### src/rtl/data_mem_arbiter.sv
// data_mem_arbiter
// ----------------
// Arbitrates the single-port 256-byte data memory between the CPU load/store
// unit (port 0) and the debug/loader port (port 1). Every access runs through
// three states:
//   IDLE   -> pick a winner
//   ACCESS -> drive the memory for one cycle
//   DONE   -> pulse the ack (and fault, if the write was blocked)
// Writes whose start address lies in [RO_LO, RO_HI] are blocked. They still
// occupy an ACCESS cycle, but with both enables low.
//
// Configuration macro: DATA_MEM_ARB_RR_EN
//   defined   -> round-robin on a tie (the port not granted last wins;
//                last_grant resets to 1, so port 0 wins the first tie)
//   undefined -> fixed priority, port 1 always wins a tie (no last_grant state)
//
// Handshake: a requester raises mX_req with mX_we/mX_addr/mX_wdata stable and
// holds it until mX_ack (a one-cycle pulse in DONE). A req still high in the
// following IDLE cycle is a new transaction. Nothing is queued: requests are
// re-sampled in every IDLE cycle.
//
// Ports:
//   CLK, RST_N              clock (rising edge), async active-low reset
//   m0_*/m1_*               requester ports: req/we/addr/wdata in,
//                           ack/rdata/fault out
//   debug_mode              1 = port 0 requests are not eligible
//   mem_address/mem_wdata   memory address and write data (registered)
//   mem_read_en/mem_write_en  memory enables (registered, mutually exclusive)
//   mem_rdata               combinational read data from the memory
//   dbg_state               current FSM state (0 IDLE, 1 ACCESS, 2 DONE)
module data_mem_arbiter #(
  parameter logic [7:0] RO_LO = 8'h4D,
  parameter logic [7:0] RO_HI = 8'h51
) (
  input  logic        CLK,
  input  logic        RST_N,
  input  logic        m0_req,
  input  logic        m0_we,
  input  logic [7:0]  m0_addr,
  input  logic [15:0] m0_wdata,
  input  logic        m1_req,
  input  logic        m1_we,
  input  logic [7:0]  m1_addr,
  input  logic [15:0] m1_wdata,
  output logic        m0_ack,
  output logic [15:0] m0_rdata,
  output logic        m0_fault,
  output logic        m1_ack,
  output logic [15:0] m1_rdata,
  output logic        m1_fault,
  input  logic        debug_mode,
  output logic [7:0]  mem_address,
  output logic        mem_read_en,
  output logic        mem_write_en,
  output logic [15:0] mem_wdata,
  input  logic [15:0] mem_rdata,
  output logic [1:0]  dbg_state
);

  typedef enum logic [1:0] {
    S_IDLE   = 2'd0,
    S_ACCESS = 2'd1,
    S_DONE   = 2'd2
  } state_e;

  state_e      state_q, state_d;
  logic        grant_q, grant_d;      // 0 = port 0, 1 = port 1
  logic        we_q, we_d;
  logic        blocked_q, blocked_d;
  logic [7:0]  addr_q, addr_d;
  logic [15:0] wdata_q, wdata_d;
  logic        rd_en_q, rd_en_d;
  logic        wr_en_q, wr_en_d;
  logic        ack0_q, ack0_d, ack1_q, ack1_d;
  logic        fault0_q, fault0_d, fault1_q, fault1_d;
  logic [15:0] rdata0_q, rdata0_d, rdata1_q, rdata1_d;

  logic        elig0, elig1, pick1;
  logic        sel_we;
  logic [7:0]  sel_addr;
  logic [15:0] sel_wdata;
  logic        sel_blocked;

  // debug_mode only gates new grants; an access already granted to port 0
  // runs to completion.
  assign elig0 = m0_req & ~debug_mode;
  assign elig1 = m1_req;

`ifdef DATA_MEM_ARB_RR_EN
  logic last_grant_q, last_grant_d;
  // On a tie, the port that was not granted last wins.
  assign pick1 = elig1 & (~elig0 | ~last_grant_q);
`else
  // Fixed priority: the debug port wins every tie.
  assign pick1 = elig1;
`endif

  assign sel_we      = pick1 ? m1_we    : m0_we;
  assign sel_addr    = pick1 ? m1_addr  : m0_addr;
  assign sel_wdata   = pick1 ? m1_wdata : m0_wdata;
  assign sel_blocked = sel_we && (sel_addr >= RO_LO) && (sel_addr <= RO_HI);

  always_comb begin
    state_d   = state_q;
    grant_d   = grant_q;
    we_d      = we_q;
    blocked_d = blocked_q;
    addr_d    = addr_q;
    wdata_d   = wdata_q;
    rd_en_d   = 1'b0;
    wr_en_d   = 1'b0;
    ack0_d    = 1'b0;
    ack1_d    = 1'b0;
    fault0_d  = 1'b0;
    fault1_d  = 1'b0;
    rdata0_d  = rdata0_q;
    rdata1_d  = rdata1_q;
`ifdef DATA_MEM_ARB_RR_EN
    last_grant_d = last_grant_q;
`endif
    case (state_q)
      S_IDLE: begin
        if (elig0 || elig1) begin
          grant_d   = pick1;
          we_d      = sel_we;
          blocked_d = sel_blocked;
          addr_d    = sel_addr;
          wdata_d   = sel_wdata;
          rd_en_d   = ~sel_we;
          wr_en_d   = sel_we & ~sel_blocked;
          state_d   = S_ACCESS;
`ifdef DATA_MEM_ARB_RR_EN
          last_grant_d = pick1;
`endif
        end
      end
      S_ACCESS: begin
        // The memory is combinational, so its read data is valid by the end
        // of the ACCESS cycle and can be captured on the edge entering DONE.
        state_d  = S_DONE;
        ack0_d   = ~grant_q;
        ack1_d   = grant_q;
        fault0_d = ~grant_q & blocked_q;
        fault1_d = grant_q & blocked_q;
        if (!we_q) begin
          if (grant_q) rdata1_d = mem_rdata;
          else         rdata0_d = mem_rdata;
        end
      end
      S_DONE:  state_d = S_IDLE;
      default: state_d = S_IDLE;
    endcase
  end

  always_ff @(posedge CLK or negedge RST_N) begin
    if (!RST_N) begin
      state_q   <= S_IDLE;
      grant_q   <= 1'b0;
      we_q      <= 1'b0;
      blocked_q <= 1'b0;
      addr_q    <= 8'h00;
      wdata_q   <= 16'h0000;
      rd_en_q   <= 1'b0;
      wr_en_q   <= 1'b0;
      ack0_q    <= 1'b0;
      ack1_q    <= 1'b0;
      fault0_q  <= 1'b0;
      fault1_q  <= 1'b0;
      rdata0_q  <= 16'h0000;
      rdata1_q  <= 16'h0000;
`ifdef DATA_MEM_ARB_RR_EN
      last_grant_q <= 1'b1;
`endif
    end else begin
      state_q   <= state_d;
      grant_q   <= grant_d;
      we_q      <= we_d;
      blocked_q <= blocked_d;
      addr_q    <= addr_d;
      wdata_q   <= wdata_d;
      rd_en_q   <= rd_en_d;
      wr_en_q   <= wr_en_d;
      ack0_q    <= ack0_d;
      ack1_q    <= ack1_d;
      fault0_q  <= fault0_d;
      fault1_q  <= fault1_d;
      rdata0_q  <= rdata0_d;
      rdata1_q  <= rdata1_d;
`ifdef DATA_MEM_ARB_RR_EN
      last_grant_q <= last_grant_d;
`endif
    end
  end

  assign m0_ack       = ack0_q;
  assign m1_ack       = ack1_q;
  assign m0_fault     = fault0_q;
  assign m1_fault     = fault1_q;
  assign m0_rdata     = rdata0_q;
  assign m1_rdata     = rdata1_q;
  assign mem_address  = addr_q;
  assign mem_wdata    = wdata_q;
  assign mem_read_en  = rd_en_q;
  assign mem_write_en = wr_en_q;
  assign dbg_state    = state_q;

endmodule

### config.mk
export PLATFORM = asap7
export DESIGN_NAME = data_mem_arbiter
export DESIGN_NICKNAME = d
export VERILOG_FILES = /design/src/rtl/data_mem_arbiter.sv
export SDC_FILE = /design/constraint.sdc
export NUM_CORES = 1
export LEC_CHECK = 0
export BUFFER_PORTS_ARGS = -buffer_cell BUFx4_ASAP7_75t_R
export CORE_MARGIN = 2.5
export CORE_UTILIZATION = 30
export CORNER = WC
export DETAILED_ROUTE_END_ITERATION = 7
export PLACE_DENSITY = 0.54
export SETUP_SLACK_MARGIN = 50.0
export SYNTH_ARGS = -nofsm -noshare
export SYNTH_HDL_FRONTEND = slang
export SYNTH_SLANG_ARGS = --single-unit
### constraint.sdc
# times in ps, capacitances in fF
create_clock -name CLK -period 810 [get_ports CLK]
set_input_delay 81 -clock CLK [delete_from_list [all_inputs] [get_ports CLK]]
set_output_delay 81 -clock CLK [all_outputs]
set_load 2 [all_outputs]
# ---- Word-level counts from Yosys, hierarchy flattened
# Cells that the tools add are included.
dict set report word_totals {
  wordCells 47
  reg_bits 67
  inputBits 71
  output_inout_bits 64
}
dict set report op_classes {
  bitwise 9
  muxes 13
  eq_ne 2
  magnitude_cmp 2
  n_reduce_logical 7
}
# op count
set op_table {}
lappend op_table {{$mux 16} 1}
lappend op_table {{$mux 1} 9}
lappend op_table {{$ge 8x7->1 const B} 1}
lappend op_table {{$le 8x7->1 const B} 1}
lappend op_table {{$mux 8} 1}
lappend op_table {{$reduce_and 3->1} 2}
lappend op_table {{$not 1->1} 5}
lappend op_table {{$and 1x1->1} 4}
lappend op_table {{$pmux 2 s2} 1}
lappend op_table {{$eq 2x1->1 const B} 1}
lappend op_table {{$logic_and 1x1->1} 2}
lappend op_table {{$logic_not 2->1} 1}
lappend op_table {{$mux 2} 1}
lappend op_table {{$ne 2x2->1 const B} 1}
lappend op_table {{$reduce_and 2->1} 1}
lappend op_table {{$logic_or 1x1->1} 1}

# ---- Logic depth before layout (Yosys ltp)
# Gate-level depths: netlist of the first run.
dict set report logic_depth {
  ltp_word 8
  ltp_mapped 6
  mapped_depth_nobuf 5
}

# ---- Worst setup path after synthesis of the first run
# No wires, ideal clock.
dict set report synth_path {
  path_kind {flip-flop to flip-flop}
  from {register state_q[1] (netlist: dbg_state[1])}
  to {register addr_q[0] (netlist: mem_address[0])}
  path_buffers 1
  arrival_ps 324.7
  setup_slack_ps 451.2
  path_stages_with_launch 6
  t_required_ps 775.9
  cell_sequence {DFFASRHQNx1 -> AND2x2 -> INVx1 -> BUFx3 -> OR3x1 -> OA21x2}
}
dict set report synth_between {
  elab_chain_len 2
}
# element line
set synth_rtl {}
lappend synth_rtl {{start: declaration} 66} ;# state_e state_q, state_d;
lappend synth_rtl {{start signal: assignment} 175} ;# state_q <= state_d;
lappend synth_rtl {{$logic_not 2->1} 121} ;# case (state_q)
lappend synth_rtl {{$reduce_and 2->1 (no source line)} -}
lappend synth_rtl {{end signal: assignment} 179} ;# addr_q <= addr_d;
lappend synth_rtl {{end: declaration} 70} ;# logic [7:0] addr_q, addr_d;
# No other way between the ends.
# A chain may end at the register's enable or synchronous reset.

# ---- Worst setup path in the final report of the first run
dict set report layout_path {
  from {register state_q[1] (netlist: dbg_state[1])}
  to {register rdata1_q[3] (netlist: m1_rdata[3])}
}
dict set report layout_between {
  elab_chain_len 2
}
# element line
set layout_rtl {}
lappend layout_rtl {{$eq 2x1->1} 121}
lappend layout_rtl {{$reduce_and 3->1 (no source line)} -}
lappend layout_rtl {{end signal: assignment} 188} ;# rdata1_q <= rdata1_d;
lappend layout_rtl {{end: declaration} 76} ;# logic [15:0] rdata0_q, rdata0_d, rdata1_q, rdata1_d;
# No other way between the ends.

==> results.json, run 1 <==
{
  "power_leakage_nw": 669,
  "clkLatencyLatePin_ps": 89,
  "cp-end-kind": "flip-flop",
  "hold_viol": 0,
  "dp_cells": 625,
  "slew_headroom_pct": 17.7,
  "grt_max_degree": 68,
  "cts_buffers": 9,
  "cp_data_required_time_ps": 872,
  "yosys_warnings": 1,
  "drt_wl_total_mm": 1.32,
  "dp_hpwl_mm": 1.04,
  "fin_cells": 640,
  "place_congestion": 0.530,
  "grt_pass1_wl_mm": 2.01,
  "critical-path-max-stage-delay_ps": 149,
  "finalSetupTns_ps": 0,
  "path_max_fanout": 32,
  "grt_setup_unrepaired": "false",
  "path_class": "flip-flop to flip-flop",
  "worstMarginPinSlew_ps": 263,
  "crit_path_start_kind": "flip-flop",
  "synth_top_area_share_pct": 52.2,
  "pin_count": 135,
  "drt_first_pass_iters": 4,
  "synth_seq_area_share_pct": 52.2,
  "vias_per_cell": 5.58,
  "fin_crit_sh_pct": 51.2,
  "chipWidth_um": 17.7,
  "utilization_pct": 42.9,
  "postLayoutSetupSlackWorst_ps": 395,
  "cp_slowest_cell": "OR4x2",
  "dp_slack_ps": 377,
  "status": "finished clean",
  "cts_tree": "done",
  "numPortBuffers": 134,
  "crit_path_cell_trace": "INVx3 -> OR4x2 -> NAND2x1 -> OA21x2",
  "r2r_cells": 4,
  "holdBufCountCts": 0,
  "drc": 0,
  "skew_ps": 5.21,
  "post-route-min-period_ps": 415,
  "areaGrowthSynthToFinish_pct": 39.2,
  "rows": 46,
  "overflow": 0,
  "p_per_area_nw_per_um2": 6050,
  "nets": 615,
  "drive_gt1_share_pct": 41.6,
  "avgSynthCellArea_um2": 0.139,
  "drv_cap": 0,
  "cts_resized": 0,
  "final-max-slew-violation-count": 0,
  "whs_ps": 31.0,
  "ys_top_cells_by_area": "DFFASRHQNx1 52%, OA21x2 8.4%, AO21x1 7.6%, INVx1 6.1%, AND2x2 5.0%",
  "die_h_um": 17.7,
  "synth-main-ff-cell": "DFFASRHQNx1",
  "cp_data_arrival_time_ps": 476,
  "clock-sinks": 67,
  "max-vdd-ir-drop_v": 0.00120,
  "cts-root-buf": "BUFx4",
  "ys_ff_latch": 67,
  "synth_cell_types": 27,
  "cts_buffer_depth": 2,
  "grt_pass1_vias": 3524,
  "syn_area_um2": 48.6,
  "clock.fmax_mhz": 2410,
  "first_iter_violations": 116,
  "synth.largest_area_cell": "DFFASRHQNx1",
  "setup_viol": 0,
  "hp-class": "input pin to async pin",
  "vias": 3569,
  "die_area_um2": 314,
  "htree_levels": 3,
  "wire_per_inst_um": 2.06,
  "cts_setup_buffers": 0,
  "async_flop_share_pct": 100,
  "synth_cells": 351,
  "fp.coreArea_um2": 158,
  "postRouteAntennaNets": 0,
  "grt_usage_pct": 5.10,
  "clk_pin_slew_worst_paths_ps": 31,
  "antenna_cells": 0,
  "start_util_pct": 30.9
}
## synthesized netlist by cell type, drive strengths merged, types with 2 or more instances
master / number
INV: 72
NOR3: 2
OA211: 2
NAND2: 20
OR3: 23
AND2: 28
OR4: 5
AO32: 2
AOI21: 4
DFFASRHQN: 67
AO21: 42
OA21: 40
NOR2: 16
AND4: 2
BUF: 20
AND3: 2
## cell families after synthesis
group / count (synthesis) / share of synthesized area, %
AOI/OAI and AO/OA: 92 / 18.7
buffers and inverters: 92 / 10.6
DFF: 67 / 52.2
other: 1 / 0.0900
and+or+nand+nor: 99 / 18.4
## worst max-delay path, delay by kind of cell, from the launching register on
| family | cells | cell delay, ps |
|---|---|---|
| compound gates | 1 | 39 |
| buf+inv | 1 | 20 |
| flops | 1 | 126 |
| simple gates | 2 | 193 |
## power breakdown
part | switching (mW) | internal (mW)
Combinational | 0.0917 | 0.115
Sequential | 0.0199 | 0.130
Clock | 0.0255 | 0.0269
## cell type report
cell class | instances | area (um^2)
sequential | 67 | 25.4
fill | 865 | 89.9
timing repair buffer | 136 | 13.8
tie | 67 | 2.93
inverter | 72 | 3.22
clock buffer | 14 | 1.55
clock inverter | 1 | 0.0729
multi-input combinational | 191 | 18.0
tap | 92 | 2.68
## path summary, 6_finish.rpt
check | start | end | slack, ps
worst max-delay path | dbg_state[1]$_DFFE_PN0P_ | m1_rdata[3]$_DFFE_PN0P_ | 395
worst min-delay path | RST_N | m0_rdata[10]$_DFFE_PN0P_ | 31
worst max register to register | dbg_state[1]$_DFFE_PN0P_ | m1_rdata[3]$_DFFE_PN0P_ | 395
worst min register to register | mem_address[4]$_DFFE_PN0P_ | mem_address[4]$_DFFE_PN0P_ | 86
max in group asynchronous | RST_N | mem_wdata[15]$_DFFE_PN0P_ | 703
min in group CLK | mem_rdata[14] | m0_rdata[14]$_DFFE_PN0P_ | 32
## per-layer routing
layer / global-route usage [%] / wire length, um / up-vias
M7: 0 / 0 / -
M5: 2.16 / 76 / 0
M1: - / - / 1423
M4: 5.57 / 252 / 58
M2: 10.1 / 499 / 1893
M3: 7.81 / 490 / 195
M6: 0 / 0 / 0
## stage by stage
stage          power [mW]  area (um^2)
3_3_place_gp        0.362         66.1
2_1_floorplan       0.283         51.5
6_report            0.409         67.7
4_1_cts             0.416         67.7
5_1_grt             0.429         67.7
3_5_place_dp        0.363         66.1
## flip-flops by register name, indices dropped and copies added, names as in the netlist
register,count
m1_ack,1
m0_fault,1
we_q,1
dbg_state,2
m0_rdata,16
mem_wdata,16
m1_fault,1
m0_ack,1
blocked_q,1
mem_read_en,1
m1_rdata,16
grant_q,1
mem_address,8
mem_write_en,1
## cell usage in the layout, fill, tap and decap left out, types with 5 or more instances in the layout
cell         count
BUFx4          143
NAND2x1         20
AO21x1          42
AND2x2          28
OR3x1           23
OA21x2          40
DFFASRHQNx1     67
NOR2x1          16
TIEHIx1         67
BUFx2            5
INVx1           68
Power figures use the tool's default switching activity.
==> run 2: changes to the inputs <==
==> constraint.sdc (replaced) <==
# times in ps, capacitances in fF
create_clock -name CLK -period 415 [get_ports CLK]
set_input_delay 41.5 -clock CLK [delete_from_list [all_inputs] [get_ports CLK]]
set_output_delay 41.5 -clock CLK [all_outputs]
set_load 2 [all_outputs]
==> results.json, run 2 (synthesis results as in run 1) <==
{
  "grt_max_degree": 37,
  "cp_data_arrival_time_ps": 411,
  "clock.fmax_mhz": 2860,
  "worstMarginPinSlew_ps": 144,
  "power_leakage_nw": 728,
  "cts_buffers": 9,
  "fin_crit_sh_pct": 84.4,
  "fillers": 848,
  "htree_levels": 3,
  "chipWidth_um": 17.7,
  "drive_gt1_share_pct": 44.9,
  "cts_buffer_depth": 2,
  "hp-class": "input pin to flip-flop",
  "postRouteAntennaNets": 0,
  "pin_count": 135,
  "clk_pin_slew_worst_paths_ps": 31,
  "max-vdd-ir-drop_v": 0.00258,
  "slew_headroom_pct": 55.0,
  "layout_commonest_cell": "BUFx4",
  "cts_tree": "done",
  "grt_util_m2_pct": 10.2,
  "hold_viol": 0,
  "use_m3_pct": 8.04,
  "dp_hpwl_mm": 1.05,
  "grt_setup_unrepaired": "false",
  "die_h_um": 17.7,
  "first_iter_violations": 81,
  "place_congestion": 0.525,
  "cp-end-kind": "flip-flop",
  "path_class": "flip-flop to flip-flop",
  "drt_wl_total_mm": 1.36,
  "antenna_cells": 0,
  "wire_per_inst_um": 2.03,
  "cts-root-buf": "BUFx4",
  "nets": 644,
  "fp.coreArea_um2": 158,
  "dp_cells": 630,
  "grt_pass1_wl_mm": 2.01,
  "clock-sinks": 67,
  "crit_path_start_kind": "flip-flop",
  "final-max-slew-violation-count": 0,
  "die_area_um2": 314,
  "numPortBuffers": 134,
  "vias_per_cell": 5.64,
  "skew_ps": 5.50,
  "overflow": 0,
  "path_max_fanout": 6,
  "areaGrowthSynthToFinish_pct": 45.4,
  "whs_path_depth": 3,
  "grt_usage_pct": 5.11,
  "post-route-min-period_ps": 350,
  "drt_first_pass_iters": 4,
  "start_util_pct": 30.9,
  "clkLatencyLatePin_ps": 90,
  "fin_cells": 669,
  "drc": 0,
  "use_m4_pct": 5.39,
  "status": "finished clean",
  "r2r_cells": 6,
  "p_per_area_nw_per_um2": 11700,
  "drv_cap": 0,
  "rows": 46,
  "vias": 3772,
  "final_cell_mix": "144 x BUFx4, 67 x INVx1, 67 x DFFASRHQNx1, 67 x TIEHIx1, 42 x AO21x1",
  "utilization_pct": 44.9,
  "grt.busiest_layer": "M2",
  "grt_pass1_vias": 3587,
  "cp_data_required_time_ps": 476,
  "setup_viol": 0,
  "finalSetupTns_ps": 0
}
run 2: cell type report:
| type | count | area [um^2] | area share [%] |
|---|---|---|---|
| Sequential cell | 67 | 25.4 | 35.9 |
| Multi-Input combinational cell | 191 | 18.1 | 25.6 |
| Timing Repair Buffer | 164 | 16.4 | 23.2 |
| Inverter | 72 | 3.27 | 4.62 |
| Tie cell | 67 | 2.93 | 4.14 |
| Tap cell | 92 | 2.68 | 3.79 |
| Clock buffer | 15 | 1.85 | 2.62 |
| Timing Repair inverter | 1 | 0.0729 | 0.103 |
run 2: worst paths after layout:
check | from | slack [ps] | to
setup / recovery | dbg_state[1]$_DFFE_PN0P_ | 65 | m1_rdata[10]$_DFFE_PN0P_
hold / removal | m0_we | 13 | mem_read_en$_DFF_PN0_
setup reg to reg | dbg_state[1]$_DFFE_PN0P_ | 65 | m1_rdata[10]$_DFFE_PN0P_
hold reg to reg | mem_address[4]$_DFFE_PN0P_ | 87 | mem_address[4]$_DFFE_PN0P_
max in group asynchronous | RST_N | 272 | m0_rdata[15]$_DFFE_PN0P_
min in group asynchronous | RST_N | 16 | m0_fault$_DFF_PN0_
run 2: metal layers:
layer	wire length, um	vias to the layer above
M6	0	0
M7	0	-
M3	527	249
M5	60	2
M1	-	1481
M2	498	1977
M4	267	63
run 2: through the flow:
step | worst slack [ps] | power [mW] | hold slack (ps) | area, um^2
3_5_place_dp | 25.9 | 0.712 | 78.6 | 66.7
2_1_floorplan | 56.2 | 0.551 | 13.3 | 51.5
3_3_place_gp | 34.0 | 0.710 | 78.3 | 66.7
6_report | 64.8 | 0.829 | 12.9 | 70.7
5_1_grt | 53.1 | 0.866 | 6.87 | 70.7
4_1_cts | 39.8 | 0.832 | 10.3 | 70.2
run 2: worst max-delay path, stage by stage (launching register included):
cell and delay, ps:
DFFASRHQNx1 84, BUFx3 39, INVx3 13, OR4x2 84, BUFx2 48, NAND2x1 18
OA21x2 34
run 2: power breakdown:
group / total (mW) / switching [mW] / internal, mW / leakage (nW)
Clock: 0.113 / 0.0495 / 0.0639 / 32.8
Combinational: 0.424 / 0.188 / 0.236 / 532
Sequential: 0.291 / 0.0368 / 0.254 / 164
Total: 0.829 / 0.274 / 0.554 / 728
run 2: repair_timing:
item / CTS / global route
setup buffers: 1 / 2
cloned: 0 / 2
resized for setup: 4 / 6
hold buffers: 19 / 0
pin swaps: 1 / 2
hold endpoints to repair: 71 / 0
setup endpoints to repair: 36 / 50
==> run 3: changes to the inputs <==
--- a/config.mk
+++ b/config.mk
@@ -10,7 +10,7 @@
 export CORE_UTILIZATION = 30
 export CORNER = WC
 export DETAILED_ROUTE_END_ITERATION = 7
-export PLACE_DENSITY = 0.54
+export PLACE_DENSITY = 0.56
 export SETUP_SLACK_MARGIN = 50.0
 export SYNTH_ARGS = -nofsm -noshare
 export SYNTH_HDL_FRONTEND = slang
==> constraint.sdc (replaced) <==
# times in ps, capacitances in fF
create_clock -name CLK -period 285 [get_ports CLK]
set_input_delay 28.5 -clock CLK [delete_from_list [all_inputs] [get_ports CLK]]
set_output_delay 28.5 -clock CLK [all_outputs]
set_load 2 [all_outputs]
==> results.json, run 3 (synthesis results as in run 1) <==
{
  "clock-sinks": 67,
  "hold_viol": 0,
  "placed_area_um2": 69.1,
  "grt_util_m2_pct": 10.7,
  "r2r_cells": 6,
  "min_to": "m0_rdata[3]$_DFFE_PN0P_",
  "dp_hpwl_mm": 1.10,
  "cp-end-kind": "flip-flop",
  "clk_pin_slew_worst_paths_ps": 32,
  "chipWidth_um": 17.7,
  "dp_cells": 657,
  "cts_buffer_depth": 2,
  "cts_tree": "done",
  "use_m4_pct": 4.83,
  "fin_cells": 782,
  "vias": 4350,
  "rows": 46,
  "overflow": 0,
  "pin_count": 135,
  "fin_area_um2": 83.8,
  "fp.coreArea_um2": 158,
  "antenna_cells": 0,
  "drv_cap": 0,
  "vias_per_cell": 5.56,
  "cts-root-buf": "BUFx4",
  "die_area_um2": 314,
  "dr_wl_m3_um": 652,
  "start_util_pct": 30.9,
  "grt_max_degree": 27,
  "final_cell_mix": "116 x BUFx2, 80 x BUFx6f, 79 x BUFx4",
  "final-max-slew-violation-count": 0,
  "crit_path_start_kind": "flip-flop",
  "wl_m2_um": 542,
  "clkLatencyLatePin_ps": 91,
  "drt_wl_total_mm": 1.50,
  "die_h_um": 17.7,
  "reg2reg_to": "m1_rdata[14]$_DFFE_PN0P_",
  "r2r-start": "dbg_state[1]$_DFFE_PN0P_",
  "wire_per_inst_um": 1.91,
  "drt_first_pass_iters": 2,
  "drive_gt1_share_pct": 56.8,
  "grt_pass1_vias": 4239,
  "skew_ps": 6.65,
  "slew_headroom_pct": 44.2,
  "r2r_setup_slack_ps": -56,
  "post-route-min-period_ps": 341,
  "worstMarginPinSlew_ps": 179,
  "whs_path_depth": 3,
  "whs_ps": 7.20,
  "setup_viol": 66,
  "utilization_pct": 53.2,
  "clock.fmax_mhz": 2930,
  "violations": "negative setup slack",
  "max-vdd-ir-drop_v": 0.00345,
  "first_iter_violations": 62,
  "path_class": "flip-flop to flip-flop",
  "fin_crit_sh_pct": 120,
  "place_congestion": 0.528,
  "wl_m4_um": 231,
  "grt_pass1_wl_mm": 2.29,
  "postLayoutSetupSlackWorst_ps": -55.8,
  "nets": 756,
  "p_per_area_nw_per_um2": 17700,
  "grt.busiest_layer": "M2",
  "hp-class": "input pin to flip-flop",
  "numPortBuffers": 134,
  "crit_path_start": "dbg_state[1]$_DFFE_PN0P_",
  "cp_data_arrival_time_ps": 404,
  "grt_setup_unrepaired": "true",
  "htree_levels": 3,
  "finalSetupTns_ps": -2485,
  "cp_data_required_time_ps": 348,
  "drc": 0,
  "areaGrowthSynthToFinish_pct": 72.3,
  "layout_commonest_cell": "BUFx2",
  "status": "complete, but fails checks",
  "postRouteAntennaNets": 0,
  "hold_start": "mem_rdata[3]",
  "power_leakage_nw": 998,
  "path_max_fanout": 19,
  "use_m3_pct": 10.5,
  "cts_buffers": 9,
  "grt_usage_pct": 5.74
}
## run 3: final cells by class
cell class | instances | area [um^2]
multi-input combinational | 191 | 18.6
timing repair buffer | 275 | 28.7
tap | 92 | 2.68
clock buffer | 15 | 1.56
inverter | 72 | 3.60
tie | 67 | 2.93
clock inverter | 1 | 0.0875
sequential | 67 | 25.4
timing repair inverter | 2 | 0.204
fill | 825 | 73.8
## run 3: how the worst max path moves through the flow
stage	to	slack, ps	cells past startpoint
finish	m1_rdata[14]$_DFFE_PN0P_	-56	6
global route	m1_rdata[14]$_DFFE_PN0P_	-65	6
floorplan	m1_rdata[10]$_DFFE_PN0P_	-59	5
detailed placement	blocked_q$_DFFE_PN0P_	-58	5
global placement	blocked_q$_DFFE_PN0P_	-55	5
CTS	m1_rdata[14]$_DFFE_PN0P_	-55	6
## run 3: routing by layer
layer / up-vias / share of wire, %
M2: 2315 / 36
M6: 0 / 0
M7: - / 0
M5: 0 / 4.8
M1: 1704 / -
M4: 70 / 15
M3: 261 / 44
## run 3: through the flow
step | setup slack, ps | total power, mW
floorplan | -59.0 | 0.813
global placement | -55.3 | 1.06
detailed placement | -58.4 | 1.07
CTS | -54.7 | 1.45
global route | -65.1 | 1.54
finish | -55.8 | 1.48
## run 3: report_power, final
group,leakage [nW],switching (mW),total [mW],internal (mW)
clock,26.6,0.0730,0.148,0.0746
combinational,808,0.364,0.912,0.548
sequential,164,0.0495,0.419,0.369
## run 3: timing repair
action	4_1_cts	5_1_grt
gates cloned	7	0
pin swaps	6	4
setup buffers	51	17
setup endpoints to repair	130	131
hold buffers	22	12
hold endpoints to repair	58	17
gates resized for setup	179	17
## run 3: critical path: stages (launching register included)
cell	delay, ps
DFFASRHQNx1	90
BUFx3	35
INVx3	11
OR4x2	75
BUFx12f	41
NAND2x1	21
OA21x2	34
